## config.mk

```make
export PLATFORM = asap7
export DESIGN_NAME = seg_scan_ctrl
export DESIGN_NICKNAME = d
export VERILOG_FILES = /design/src/rtl/seg_scan_ctrl.sv
export SDC_FILE = /design/constraint.sdc
export NUM_CORES = 1
export LEC_CHECK = 0
export ABC_AREA = 1
export BUFFER_PORTS_ARGS = -buffer_cell BUFx2_ASAP7_75t_R
export CORE_UTILIZATION = 59
export CORNER = TC
export DETAILED_ROUTE_END_ITERATION = 10
export PLACE_DENSITY_LB_ADDON = 0.12
export SYNTH_ARGS = -nofsm -noshare
export SYNTH_HDL_FRONTEND = slang
export SYNTH_SLANG_ARGS = --single-unit
```

## constraint.sdc

```tcl
# times in ps, capacitances in fF
create_clock -name clk -period 360 [get_ports clk]
set_input_delay 36 -clock clk [delete_from_list [all_inputs] [get_ports clk]]
set_output_delay 36 -clock clk [all_outputs]
set_load 1 [all_outputs]
```

## src/rtl/seg_scan_ctrl.sv

```systemverilog
// seg_scan_ctrl
//   Time-multiplexed scan controller for a NUM_DIGITS-digit common-anode
//   7-segment display. It feeds one digit's nibble at a time to a shared
//   BCD-to-7seg decoder and drives the active-low anode enables. All anodes
//   stay off for BLANK_CYCLES at the start of every slot, which hides the
//   decoder latency and ghosting. New values are double-buffered and only
//   committed at frame boundaries, so a frame never shows a mix of old and
//   new digits. Leading zeros can optionally be blanked.
//
// Ports
//   clk         in   1             system clock, posedge
//   rst_n       in   1             synchronous reset, active-low
//   bcd_in      in   4*NUM_DIGITS  new value, nibble i = digit i (digit 0 = LS)
//   load        in   1             1-cycle strobe: capture bcd_in
//   lz_en       in   1             1 = blank leading zeros
//   dec_nibble  out  4             decoder input, 4'hF = blank code
//   an          out  NUM_DIGITS    anode enables, active-low, at most one low
//   frame_tick  out  1             1-cycle pulse after a frame completes
//   pend        out  1             a loaded value waits for the frame boundary
//
// Handshake: load is a plain strobe with no ready. Every asserted cycle is
// accepted; the last load before a frame boundary is the one displayed.
//
// Outputs are registered from the counter state of the previous cycle, so
// the visible scan lags the internal counters by one cycle. That edge is
// also where dec_nibble changes, so the decoder has settled before the
// anode turns on.
module seg_scan_ctrl #(
    parameter int NUM_DIGITS   = 4,
    parameter int REFRESH_DIV  = 50000,
    parameter int BLANK_CYCLES = 16
) (
    input  logic                      clk,
    input  logic                      rst_n,
    input  logic [4*NUM_DIGITS-1:0]   bcd_in,
    input  logic                      load,
    input  logic                      lz_en,
    output logic [3:0]                dec_nibble,
    output logic [NUM_DIGITS-1:0]     an,
    output logic                      frame_tick,
    output logic                      pend
);
    localparam int CW = $clog2(REFRESH_DIV);
    localparam int IW = $clog2(NUM_DIGITS);
    localparam int DW = 4 * NUM_DIGITS;

    localparam logic [CW-1:0] SLOT_LAST  = CW'(REFRESH_DIV - 1);
    localparam logic [CW-1:0] BLANK_END  = CW'(BLANK_CYCLES);
    localparam logic [IW-1:0] IDX_LAST   = IW'(NUM_DIGITS - 1);

    // Per-slot phase
    localparam logic [0:0] ST_BLANK = 1'b0;
    localparam logic [0:0] ST_SHOW  = 1'b1;

    logic [CW-1:0]           slot_cnt_q, slot_cnt_d;
    logic [IW-1:0]           idx_q, idx_d;
    logic [DW-1:0]           display_q, display_d;
    logic [DW-1:0]           pending_q, pending_d;
    logic                    pend_q, pend_d;
    logic [3:0]              dec_nibble_q, dec_nibble_d;
    logic [NUM_DIGITS-1:0]   an_q, an_d;
    logic                    frame_tick_q, frame_tick_d;

    logic [0:0]              phase;
    logic                    slot_wrap, frame_end;
    logic [3:0]              digit [NUM_DIGITS];
    logic                    zero_from [NUM_DIGITS];
    logic                    zero_above;
    logic [3:0]              cur_nib;

    // zero_from[i]: digits i..N-1 of the committed value are all zero.
    always_comb begin
        zero_above = 1'b1;
        for (int i = NUM_DIGITS - 1; i >= 0; i--) begin
            digit[i]     = display_q[4*i +: 4];
            zero_from[i] = zero_above && (digit[i] == 4'd0);
            zero_above   = zero_from[i];
        end
        cur_nib = digit[idx_q];
        // Digit 0 is never blanked so a zero value still shows "0".
        if (lz_en && (idx_q != '0) && zero_from[idx_q]) begin
            cur_nib = 4'hF;
        end
    end

    always_comb begin
        slot_wrap = (slot_cnt_q == SLOT_LAST);
        frame_end = slot_wrap && (idx_q == IDX_LAST);
        phase     = (slot_cnt_q < BLANK_END) ? ST_BLANK : ST_SHOW;

        slot_cnt_d = slot_wrap ? '0 : slot_cnt_q + 1'b1;
        idx_d      = idx_q;
        if (slot_wrap) begin
            idx_d = (idx_q == IDX_LAST) ? '0 : idx_q + 1'b1;
        end

        pending_d = load ? bcd_in : pending_q;
        pend_d    = pend_q;
        display_d = display_q;
        if (frame_end) begin
            // A load on the boundary cycle is newer than anything pending.
            if (load) begin
                display_d = bcd_in;
            end else if (pend_q) begin
                display_d = pending_q;
            end
            pend_d = 1'b0;
        end else if (load) begin
            pend_d = 1'b1;
        end

        an_d = '1;
        if (phase == ST_SHOW) begin
            an_d[idx_q] = 1'b0;
        end

        // Latch the nibble (and lz_en) once per slot at its first cycle.
        dec_nibble_d = (slot_cnt_q == '0) ? cur_nib : dec_nibble_q;
        frame_tick_d = frame_end;
    end

    always_ff @(posedge clk) begin
        if (!rst_n) begin
            slot_cnt_q   <= '0;
            idx_q        <= '0;
            display_q    <= '0;
            pending_q    <= '0;
            pend_q       <= 1'b0;
            dec_nibble_q <= 4'hF;
            an_q         <= '1;
            frame_tick_q <= 1'b0;
        end else begin
            slot_cnt_q   <= slot_cnt_d;
            idx_q        <= idx_d;
            display_q    <= display_d;
            pending_q    <= pending_d;
            pend_q       <= pend_d;
            dec_nibble_q <= dec_nibble_d;
            an_q         <= an_d;
            frame_tick_q <= frame_tick_d;
        end
    end

    assign dec_nibble = dec_nibble_q;
    assign an         = an_q;
    assign frame_tick = frame_tick_q;
    assign pend       = pend_q;

endmodule

```

Yosys cells after proc, flatten, opt, wreduce, memory -nomap -nowiden

Index checks and enable logic that the tools add are counted.

Reductions and logical operators: 18
Eq/ne operators: 2
$add $sub $neg: 2
$lt $le $gt $ge: 4
Muxes and demuxes: 12
Bitwise gates (word level): 3

Operators by type and width:

| operator                                                              | number |
|---|---|
| 16-bit two-way mux                                                    | 2 |
| 16-bit by 1-bit adder with 16-bit output, second input constant       | 1 |
| 16-bit equality test, second input constant                           | 1 |
| 16-bit logical NOT                                                    | 1 |
| 4-bit logical NOT                                                     | 4 |
| 16-bit by 5-bit < comparator with 1-bit output, second input constant | 1 |
| 4-bit two-way mux                                                     | 3 |
| 4-bit binary-select mux with 2-bit select                             | 1 |
| 1-bit logical AND                                                     | 7 |
| 2-bit OR reduction                                                    | 3 |
| 4-bit NOT                                                             | 1 |
| 2-bit nonzero test                                                    | 2 |
| 3-bit >= comparator, second input constant                            | 1 |
| 2-bit by 3-bit < comparator with 1-bit output, second input constant  | 1 |
| 1-bit two-way mux                                                     | 3 |
| 2-bit NOT with 3-bit output                                           | 1 |
| 2-bit by 1-bit adder with 2-bit output, second input constant         | 1 |
| 1-bit binary-select mux with 2-bit select                             | 1 |
| 1-bit demux with 2-bit select                                         | 1 |
| 2-bit equality test, second input constant                            | 1 |
| 2-bit by 1-bit >= comparator with 1-bit output, second input constant | 1 |
| 2-bit two-way mux                                                     | 1 |
| 2-bit AND reduction                                                   | 1 |
| 1-bit NOT                                                             | 1 |

Bits of input ports: 20
Output and inout port bits: 10
Word-level logic and storage cells: 49
Flip-flop bits (word level): 60

Depth between registers and ports, before layout

Gate-level depths: netlist of run 1.

Depth in word-level cells: 9
Depth in mapped cells: 8
Gate-level depth less buffers: 7

Least setup slack after synthesis of run 1

Ideal clock, no wire load.

Kind: reg2reg
Start point: register slot_cnt_q[10]
End point: register display_q[10]
Library setup time: 20.4 ps
Path buffers: 1
Stages on the path, launching flop included: 9
Slack: 97.8 ps
Clock period less this slack: 262.2 ps
Arrival: 241.7 ps
Path through: DFFHQNx1 NAND2x2 NOR3x2 NAND2x2 NOR2x2 NAND3x2 BUFx6f OAI21x1 NOR2x2

Word-level cells in the longest chain between the ends: 3

RTL lines:

| element                              | RTL line | RTL |
|---|---|---|
| start, declared                      | 55       | `logic [CW-1:0] slot_cnt_q, slot_cnt_d;` |
| start signal, assigned               | 133      | `slot_cnt_q <= slot_cnt_d;` |
| 16-bit equality test                 | 87       | `slot_wrap = (slot_cnt_q == SLOT_LAST);` |
| 1-bit logical AND                    | 88       | `frame_end = slot_wrap && (idx_q == IDX_LAST);` |
| 2-bit AND reduction (no source line) | n/a      |  |
| end signal, assigned                 | 135      | `display_q <= display_d;` |
| end, declared                        | 57       | `logic [DW-1:0] display_q, display_d;` |

Every way passes these cells.
A chain may end at the register's enable or synchronous reset.

Final worst setup path of run 1

Start point: register slot_cnt_q[10]
End point: register display_q[12]

Same word-level chain as after synthesis.

==> results of run 1 <==
==> metrics by stage <==
stage	hold WS, ps	utilization
finish	4.66	0.680
global route	1.49	0.680
CTS	4.16	0.680
detailed placement	62.8	0.658
global placement	62.1	0.658
floorplan	58.1	-
==> placed cells by master, fill, tap and decap left out, types with 2 or more instances in the layout <==
master	count
AO22x1	7
NAND3x1	2
INVx3	2
AND2x2	24
INVx1	51
BUFx3	3
OR3x1	2
AOI21x1	10
NOR2x1	42
AND4x1	3
AO21x1	2
AND2x4	4
OR2x2	2
OAI21x1	21
BUFx10	3
XOR2x2	3
NOR2x2	16
DFFHQNx1	60
AND3x1	16
NAND2x1	34
OA21x2	24
BUFx2	39
NAND2x2	4
==> how the worst min path moves through the flow <==
stage / startpoint / slack, ps / endpoint / cells past startpoint
global route: bcd_in[2] / 1 / pending_q[2] / 4
CTS: bcd_in[2] / 4 / pending_q[2] / 4
floorplan: bcd_in[0] / 58 / pending_q[0] / 3
global placement: slot_cnt_q[13] / 62 / slot_cnt_q[13] / 1
finish: bcd_in[2] / 5 / pending_q[2] / 4
detailed placement: slot_cnt_q[13] / 63 / slot_cnt_q[13] / 1
==> state kept, by name, summed over array words and instances, names as in the netlist <==
signal      flops
an              4
dec_nibble      4
display_q      16
frame_tick      1
idx_q           2
pend            1
pending_q      16
slot_cnt_q     16
==> worst register-to-register path: cells and delay by family (launching register included) <==
kind / cells / stage delay (ps)
buffers and inverters: 1 / 36
DFF: 1 / 79
AOI/OAI and AO/OA: 1 / 30
and+or+nand+nor: 6 / 127
==> synthesized netlist by cell type (all sizes together) <==
cell	count	area, um^2
AOI21	10	1.17
XOR2	3	0.481
INV	52	2.29
OR3	2	0.175
OR2	2	0.175
NAND3	3	0.612
XNOR2	1	0.160
AOI211	1	0.175
OA21	24	2.45
NOR2	58	6.01
DFFHQN	60	17.5
AND3	16	1.40
NOR3	1	0.292
OAI21	21	2.45
BUF	12	1.17
AND2	28	2.68
NAND2	38	3.56
AND4	3	0.306
AO21	2	0.175
AO22	7	0.919
==> final cells by class <==
cell class,instances,area share
repair buffers,33,0.0516
well taps,62,0.0370
clock buffers,14,0.0298
flip-flops and latches,60,0.358
inverters,52,0.0468
multi-input cells,220,0.474
clock inverters,2,0.00298
==> report_power, final <==
group / total, mW / switching [mW] / leakage (nW) / internal, mW
Combinational: 0.0397 / 0.0233 / 28.0 / 0.0163
Clock: 0.141 / 0.0713 / 1.89 / 0.0695
Sequential: 0.203 / 0.00203 / 13.3 / 0.201
Total: 0.384 / 0.0966 / 43.2 / 0.287
==> routing by layer <==
layer | share of wire | track usage
M7 | 0 | 0
M6 | 0 | 0
M5 | 0.048 | 0.0383
M4 | 0.059 | 0.0252
M3 | 0.49 | 0.153
M2 | 0.40 | 0.154
==> logic make-up after synthesis <==
kind of cell	count (synthesis)	synth area share
compound gates	65	0.166
xor+xnor	4	0.0145
simple gates	151	0.345
buf+inv	64	0.0783
flops	60	0.396
==> impl_metrics.yaml, run 1 <==
place:
  dpl_cell_area_um2: 47.3
  dp_slack_ps: 78.4
  place_hpwl_um: 485
  port_buffers: 29
  place_congestion: 0.529
  dp_cells: 427
synthesis:
  synth.yosys.seq_area_share: 0.396
  synth_nets: 364
  syn_avg_cell_area_um2: 0.128
  synthCells: 344
  syn-cell-area_um2: 44.1
  ys_ff_latch: 60
  ys_types: 26
  ys_warn_count: 1
clock_network:
  clk_pin_slew_ps: 33
  clk_latency_ps: 62
  cts_sinks: 60
  postCtsSetupRepairBufs: 0
  cts_tree: "built"
  cts_resized: 0
  holdBufCountCts: 0
  cts_buffers: 9
  cts_root_buf: "BUFx2"
  clockBufferDepth: 2
  htree_num_levels: 3
route:
  first_pass_iters: 2
  route.m3.wl_um: 307
  antenna_left: 0
  drtIter0Drc: 21
  m2_length_um: 249
  routed_via_density: 5.88
  drcViolationCount: 0
  totalWireLength_um: 625
  vias: 2607
  dr_wl_m4_um: 37
  wire_per_inst_um: 1.41
sta:
  fin_crit_sh: 0.791
  hold_viol_final: 0
  finalSetupViolCount: 0
  max_freq_mhz: 3510
  worst_slew_pin_slew_ps: 131
  grt_setup_unrepaired: "no"
  maxSlewHeadroom: 0.590
  setup_tns_ps: 0
  slew_viol_final: 0
  finalClockSkew_ps: 4.99
  min_period_ps: 285
  worst_slack_ps: 75.4
layout:
  multi_input_area_um2: 23.2
  nets: 396
  final_cell_area_um2: 48.9
  areaGrowthSynthToFinish_pct: 10.8
  drive_above_1_share: 0.341
  seq_area_um2: 17.5
  fillCellCount: 391
  final-instance-count-excl-fill: 443
  diodes: 0
power_and_ir_drop:
  ir_drop_uv: 2440
  power.total_uw: 384
  p_leak_nw: 43.2
  power_density_mw_per_mm2: 7850
job:
  cap_violations: 0
critical_path:
  worst_r2r_endpoint: "display_q[12]"
  worstPathCellList: "NAND2x2 -> NOR3x2 -> NAND2x2 -> NOR2x2 -> NAND3x2 -> BUFx6f -> OAI21x1 -> NOR2x2"
  path_class: "reg -> reg"
  critPathCaptureType: "register"
  slowest_delay_ps: 79
  rr_startpoint: "slot_cnt_q[10]"
  cpMaxStageDelayCell: "DFFHQNx1"
  rrSetupSlack_ps: 75
  crit_buf_inv: 1
  critPathTopFamily: "simple AND/OR/NAND/NOR gates"
  path_max_fanout: 32
  startpoint: "slot_cnt_q[10]"
  cp_data_required_time_ps: 408
  reg2regPathDepth: 8
  endpoint: "display_q[12]"
  cp_data_arrival_time_ps: 333
  path_depth: 8
  start_kind: "register"
floorplanning:
  die_x_um: 10.6
  fp-row-count: 31
  die_h_um: 10.6
  initial_core_util: 0.614
  ios: 30
  fp.coreArea_um2: 71.9
  die_area_um2: 113
grt:
  grt_pass1_wl_um: 1090
  grt_max_degree: 33
  grt_pass1_vias: 2556
  grt_usage: 0.0759
  grt_remaining_overflow: 0
outcome:
  status: "completed"
hold_path:
  holdCritPathClass: "in -> reg"
Power figures use the tool's default switching activity.
==> run 2, diff against run 1 <==
Settings changed: ABC_AREA 1 to 0, CORE_UTILIZATION 59 to 53.
Clock period 360 ps to 240 ps, I/O delays scaled along.
==> run 2 against run 1 <==
- the run now ends with negative setup slack unresolved
- utilization decreased by 0.67 points
- non-clock buffer count increased by 54
- combinational power increased by 52%
- routed wire length increased by 18%
- hold slack improved by 0.28 ps
- clock power increased by 73%
- critical path depth decreased by 4
- via count increased by 13%
- critical endpoint is now pend
- largest power group unchanged
==> impl_metrics.yaml, run 2 <==
synthesis:
  synth_top_area_share: 0.424
  synthXorXnorAreaFrac: 0.0155
  synthCells: 314
  ys_ff_latch: 60
  ys_types: 29
  synth_top_flop_cell: "DFFHQNx1"
  syn-cell-area_um2: 41.3
  synth_common_cells: "DFFHQNx1 (60), AND2x2 (29), NOR2x1 (27)"
  synth-async-reset-ratio: 0
  syn_avg_cell_area_um2: 0.131
  synth.most_common_cell: "DFFHQNx1"
  synth.yosys.seq_area_share: 0.424
  synth_area_leaders: "DFFHQNx1 (42%), AND2x2 (6.1%), NOR2x1 (5.7%)"
  synthAdderAreaFrac: 0
  ys_warn_count: 1
  synth-compound-area-share: 0.177
  synth_nets: 334
  synth_comb_area_leader: "simple AND/OR/NAND/NOR gates"
  synth_top_area_cell: "DFFHQNx1"
  yosys.area_share.simple: 0.320
layout:
  diodes: 0
  final-instance-count-excl-fill: 461
  reg.largest.list: "display_q: 16 flops, pending_q: 16 flops, slot_cnt_q: 16 flops"
  utilization: 0.674
  final_cell_area_um2: 50.9
  drive_above_1_share: 0.458
  areaGrowthSynthToFinish_pct: 23.4
  layout_commonest_cell: "DFFHQNx1"
  final_cell_mix: "DFFHQNx1 (60), BUFx2 (55), BUFx3 (36), AND2x2 (29), NOR2x1 (27)"
  fillCellCount: 408
  nets: 412
hold_path:
  whs_endpoint: "slot_cnt_q[2]"
  hold_start: "rst_n"
  min_path_cells: 2
  holdCritPathClass: "in -> reg"
floorplanning:
  fp.coreArea_um2: 75.6
  die_h_um: 10.8
  initial_core_util: 0.546
  fp-row-count: 32
  die_area_um2: 117
  ios: 30
  die_x_um: 10.8
route:
  drtIter0Drc: 74
  totalWireLength_um: 739
  vias: 2941
  drcViolationCount: 0
  wire_per_inst_um: 1.60
  antenna_left: 0
  first_pass_iters: 3
  routed_via_density: 6.38
outcome:
  violations: "negative setup slack"
  status: "finished, violations left"
sta:
  finalClockSkew_ps: 6.18
  grt_setup_unrepaired: "yes"
  finalSetupViolCount: 5
  max_freq_mhz: 4080
  worst_slack_ps: -4.86
  slew_viol_final: 0
  hold_viol_final: 0
  fin_crit_sh: 1.02
  whs_ps: 4.94
  worst_slew_pin_slew_ps: 81.0
  min_period_ps: 245
  maxSlewHeadroom: 0.747
job:
  cap_violations: 0
clock_network:
  cts_tree: "built"
  cts_sinks: 60
  clk_pin_slew_ps: 32
  cts_buffers: 9
  clk_latency_ps: 63
  htree_num_levels: 3
  cts_root_buf: "BUFx2"
  clockBufferDepth: 2
power_and_ir_drop:
  p_sw_uw: 140
  swShare: 0.229
  p_clk_frac: 0.398
  p_comb_frac: 0.098
  ir_drop_uv: 3710
  p_leak_nw: 51.1
  p_seq_frac: 0.504
  power.total_uw: 613
  power_density_mw_per_mm2: 12000
  p_int_uw: 472
critical_path:
  reg2regPathDepth: 4
  rr_startpoint: "slot_cnt_q[3]"
  critPathCaptureType: "register"
  path_max_fanout: 5
  path_class: "reg -> reg"
  worst_r2r_endpoint: "pend"
  rrSetupSlack_ps: -5
  cp_data_arrival_time_ps: 305
  start_kind: "register"
  cp_data_required_time_ps: 300
place:
  place_hpwl_um: 529
  dp_cells: 421
  place_congestion: 0.538
  dpl_cell_area_um2: 47.0
  port_buffers: 29
grt:
  grt_max_degree: 23
  grt_pass1_wl_um: 1220
  grt_usage: 0.0838
  grt_pass1_vias: 2767
  grt_remaining_overflow: 0
[run 2: changes by cell type in the layout (fill, tap and decap cells not counted), sizes merged, moves of 17 or more]
| cell | change |
|---|---|
| AO21 | +20 |
| INV | -30 |
| NAND2 | -20 |
| AND4 | +17 |
| BUF | +55 |
| NOR2 | -30 |
[run 2: through the flow]
stage	worst slack (ps)	TNS (ps)
after global placement	-2.27	-2.27
after detailed placement	-7.40	-14.5
final	-4.86	-11.4
after global routing	-10.4	-142
after CTS	-4.47	-8.36
after floorplan	-13.9	-91.9
[run 2: final cells by class]
class / instances / area, um^2 / share of cell area
Multi-Input combinational cell: 211 / 21.4 / 0.420
Sequential cell: 60 / 17.5 / 0.344
Timing Repair Buffer: 87 / 7.30 / 0.143
Tap cell: 64 / 1.87 / 0.0366
Clock buffer: 15 / 1.81 / 0.0355
Inverter: 23 / 1.01 / 0.0198
Clock inverter: 1 / 0.0729 / 0.00143
[run 2: routing by layer]
metal	share of wire	up-vias	routed length (um)	GRT usage
M7	0	-	0	0
M4	0.083	18	61	0.0330
M3	0.44	114	328	0.142
M6	0	0	0	0
M5	0.024	0	18	0.0298
M2	0.45	1565	330	0.209
M1	-	1244	-	-
[run 2: logic make-up after synthesis]
| logic type | after synthesis |
|---|---|
| compound gates | 65 |
| xor+xnor | 4 |
| buf+inv | 44 |
| flops | 60 |
| simple gates | 141 |
[run 2: power by group through the flow]
| stage | Clock, mW | Combinational, mW | Sequential, mW |
|---|---|---|---|
| floorplan | 0 | 0.0372 | 0.322 |
| CTS | 0.244 | 0.0594 | 0.309 |
| finish | 0.244 | 0.0602 | 0.309 |
| global placement | 0 | 0.0543 | 0.322 |
| detailed placement | 0 | 0.0545 | 0.322 |
| global route | 0.254 | 0.0635 | 0.309 |
[run 2: worst max-delay path by stage]
stage / from / to / slack, ps / depth (start not counted)
2_1_floorplan: slot_cnt_q[0] / slot_cnt_q[6] / -14 / 6
3_3_place_gp: slot_cnt_q[0] / slot_cnt_q[14] / -2 / 5
3_5_place_dp: slot_cnt_q[0] / slot_cnt_q[14] / -7 / 5
4_1_cts: slot_cnt_q[3] / slot_cnt_q[9] / -4 / 4
5_1_grt: slot_cnt_q[3] / pend / -10 / 4
6_report: slot_cnt_q[3] / pend / -5 / 4
[run 2: what timing repair did]
item,in CTS,in global routing
setup endpoints to repair,18,27
gates cloned,0,1
hold buffers,12,4
pin swaps,10,4
setup buffers,5,2
gates resized for setup,1,0
endpoints found under the hold margin,12,4
[run 2: worst max-delay path: stages, from the launching register on]
cell	delay (ps)
DFFHQNx1	66
OR4x1	63
OR2x2	35
OR4x1	39
OA211x2	38
==> run 3, diff against run 2 <==
Settings changed: CORE_MARGIN set to 0.5.
==> run 3 against run 2 <==
- the run still ends with negative setup slack unresolved
- first-iteration DRC count grew 57%
- cell area shrank 0.94%
- die area shrank 18%
- register-to-register slack gained 5 ps
- fmax grew 1.9%
- via count grew 1.6%
- sequential share of layout area grew 0.36 points
- clock-buffer cell count shrank 2
- global-route usage grew 1.2 points
- routed wire length shrank 1.9%
- clock skew shrank 0.43 ps
- non-clock buffer count grew 3
- critical path type unchanged
- highest routed layer unchanged
==> impl_metrics.yaml, run 3 (synthesis results as in run 2) <==
critical_path:
  critPathTopFamily: "simple AND/OR/NAND/NOR gates"
  worstPathCellList: "OR4x1 -> NOR2x2 -> AND4x1 -> AO21x1"
  critPathCaptureType: "register"
  cp_data_arrival_time_ps: 289
  rrSetupSlack_ps: -0.2
  cpMaxStageDelayCell: "DFFHQNx1"
  start_kind: "register"
  worst_r2r_endpoint: "display_q[13]"
  slowest_delay_ps: 67
  reg2regPathDepth: 4
  rr_startpoint: "slot_cnt_q[1]"
  crit_buf_inv: 0
  path_class: "reg -> reg"
  path_max_fanout: 18
  cp_data_required_time_ps: 289
grt:
  grt_remaining_overflow: 0
  grt_max_degree: 20
  grt_pass1_vias: 2719
  grt_pass1_wl_um: 1180
  grt_usage: 0.0955
sta:
  finalSetupViolCount: 1
  worst_slew_pin_slew_ps: 69.4
  maxSlewHeadroom: 0.783
  finalClockSkew_ps: 5.75
  max_freq_mhz: 4160
  fin_crit_sh: 1.00
  hold_viol_final: 0
  setup_tns_ps: -0.211
  slew_viol_final: 0
  min_period_ps: 240
  grt_setup_unrepaired: "yes"
  worst_slack_ps: -0.211
  whs_ps: 10.1
floorplanning:
  initial_core_util: 0.546
  fp-row-count: 32
  die_x_um: 9.82
  ios: 30
  fp.coreArea_um2: 75.6
  die_h_um: 9.82
  die_area_um2: 96.5
outcome:
  violations: "negative setup slack"
  status: "finished, violations left"
route:
  drcViolationCount: 0
  drtIter0Drc: 116
  route.m3.wl_um: 330
  wire_per_inst_um: 1.57
  m2_length_um: 334
  dr_wl_m4_um: 44
  antenna_left: 0
  routed_via_density: 6.48
  totalWireLength_um: 725
  vias: 2987
  first_pass_iters: 3
layout:
  diodes: 0
  reg.largest.list: "display_q: 16 flops, pending_q: 16 flops, slot_cnt_q: 16 flops"
  final_cell_area_um2: 50.4
  layout_commonest_cell: "DFFHQNx1"
  fillCellCount: 390
  areaGrowthSynthToFinish_pct: 22.2
  multi_input_area_um2: 21.3
  drive_above_1_share: 0.463
  final_cell_mix: "DFFHQNx1 (59), BUFx2 (56), BUFx3 (38), AND2x2 (29), NOR2x1 (27)"
  nets: 414
  seq_area_um2: 17.5
power_and_ir_drop:
  ir_drop_uv: 2950
  power_density_mw_per_mm2: 10900
  p_leak_nw: 50.3
clock_network:
  clockBufferDepth: 2
  cts_sinks: 60
  clk_pin_slew_ps: 30
  cts_tree: "built"
  clk_latency_ps: 61
  cts_buffers: 9
  htree_num_levels: 3
  cts_root_buf: "BUFx2"
job:
  cap_violations: 0
place:
  place_congestion: 0.527
  port_buffers: 29
  place_hpwl_um: 518
  dpl_cell_area_um2: 47.0
hold_path:
  whs_endpoint: "pend"
  hold_start: "load"
  holdCritPathClass: "in -> reg"
  min_path_cells: 2
[run 3: changes by cell type in the layout (fill, tap and decap cells not counted), sizes merged]
cell and change:
BUF +1, OR4 -1
[run 3: timing repair]
item                                    in CTS  in global routing
pin swaps                                    4                 12
hold buffers                                 4                 13
hold endpoints to repair                     8                 13
setup buffers                                5                  4
resized for setup                            0                  2
endpoints found under the setup margin      27                 25
cloned                                       0                  0
[run 3: routing by layer]
| metal | share of wire | GRT usage | vias to the layer above |
|---|---|---|---|
| M1 | - | - | 1243 |
| M6 | 0 | 0 | 0 |
| M3 | 0.46 | 0.166 | 126 |
| M5 | 0.021 | 0.0347 | 0 |
| M2 | 0.46 | 0.246 | 1598 |
| M7 | 0 | 0 | - |
| M4 | 0.061 | 0.0259 | 20 |
[run 3: area by class of cell]
type | count | area share
Inverter | 23 | 0.0199
Timing Repair Buffer | 90 | 0.150
Clock inverter | 1 | 0.00145
Multi-Input combinational cell | 210 | 0.422
Tap cell | 64 | 0.0370
Clock buffer | 13 | 0.0231
Sequential cell | 60 | 0.347
[run 3: report_power, final]
group	internal (mW)	leakage, nW	switching, mW	total (mW)
Combinational	0.0349	35.7	0.0259	0.0608
Clock	0.0756	1.34	0.104	0.179
Sequential	0.304	13.3	0.00511	0.309
Total	0.415	50.3	0.135	0.549
[run 3: worst reg2reg max path: stages, from the launching register on]
cell and delay [ps]:
DFFHQNx1 67, OR4x1 55, NOR2x2 42, AND4x1 46, AO21x1 18
[run 3: how the worst max path moves through the flow]
stage	cells past startpoint	slack, ps	startpoint	end
global route	6	-6	slot_cnt_q[6]	slot_cnt_q[14]
CTS	5	-2	slot_cnt_q[0]	slot_cnt_q[14]
floorplan	6	-14	slot_cnt_q[0]	slot_cnt_q[6]
global placement	5	-12	slot_cnt_q[0]	slot_cnt_q[14]
finish	4	-0.2	slot_cnt_q[1]	display_q[13]
detailed placement	5	-14	slot_cnt_q[0]	slot_cnt_q[14]
[run 3: stage by stage]
stage	util	setup WS (ps)	cells	total power, mW
6_report	0.667	-0.211	461	0.549
5_1_grt	0.667	-5.99	461	0.561
4_1_cts	0.648	-2.12	444	0.544
3_5_place_dp	0.622	-14.0	421	0.377
3_3_place_gp	0.622	-11.6	421	0.376
2_1_floorplan	-	-13.9	314	0.360
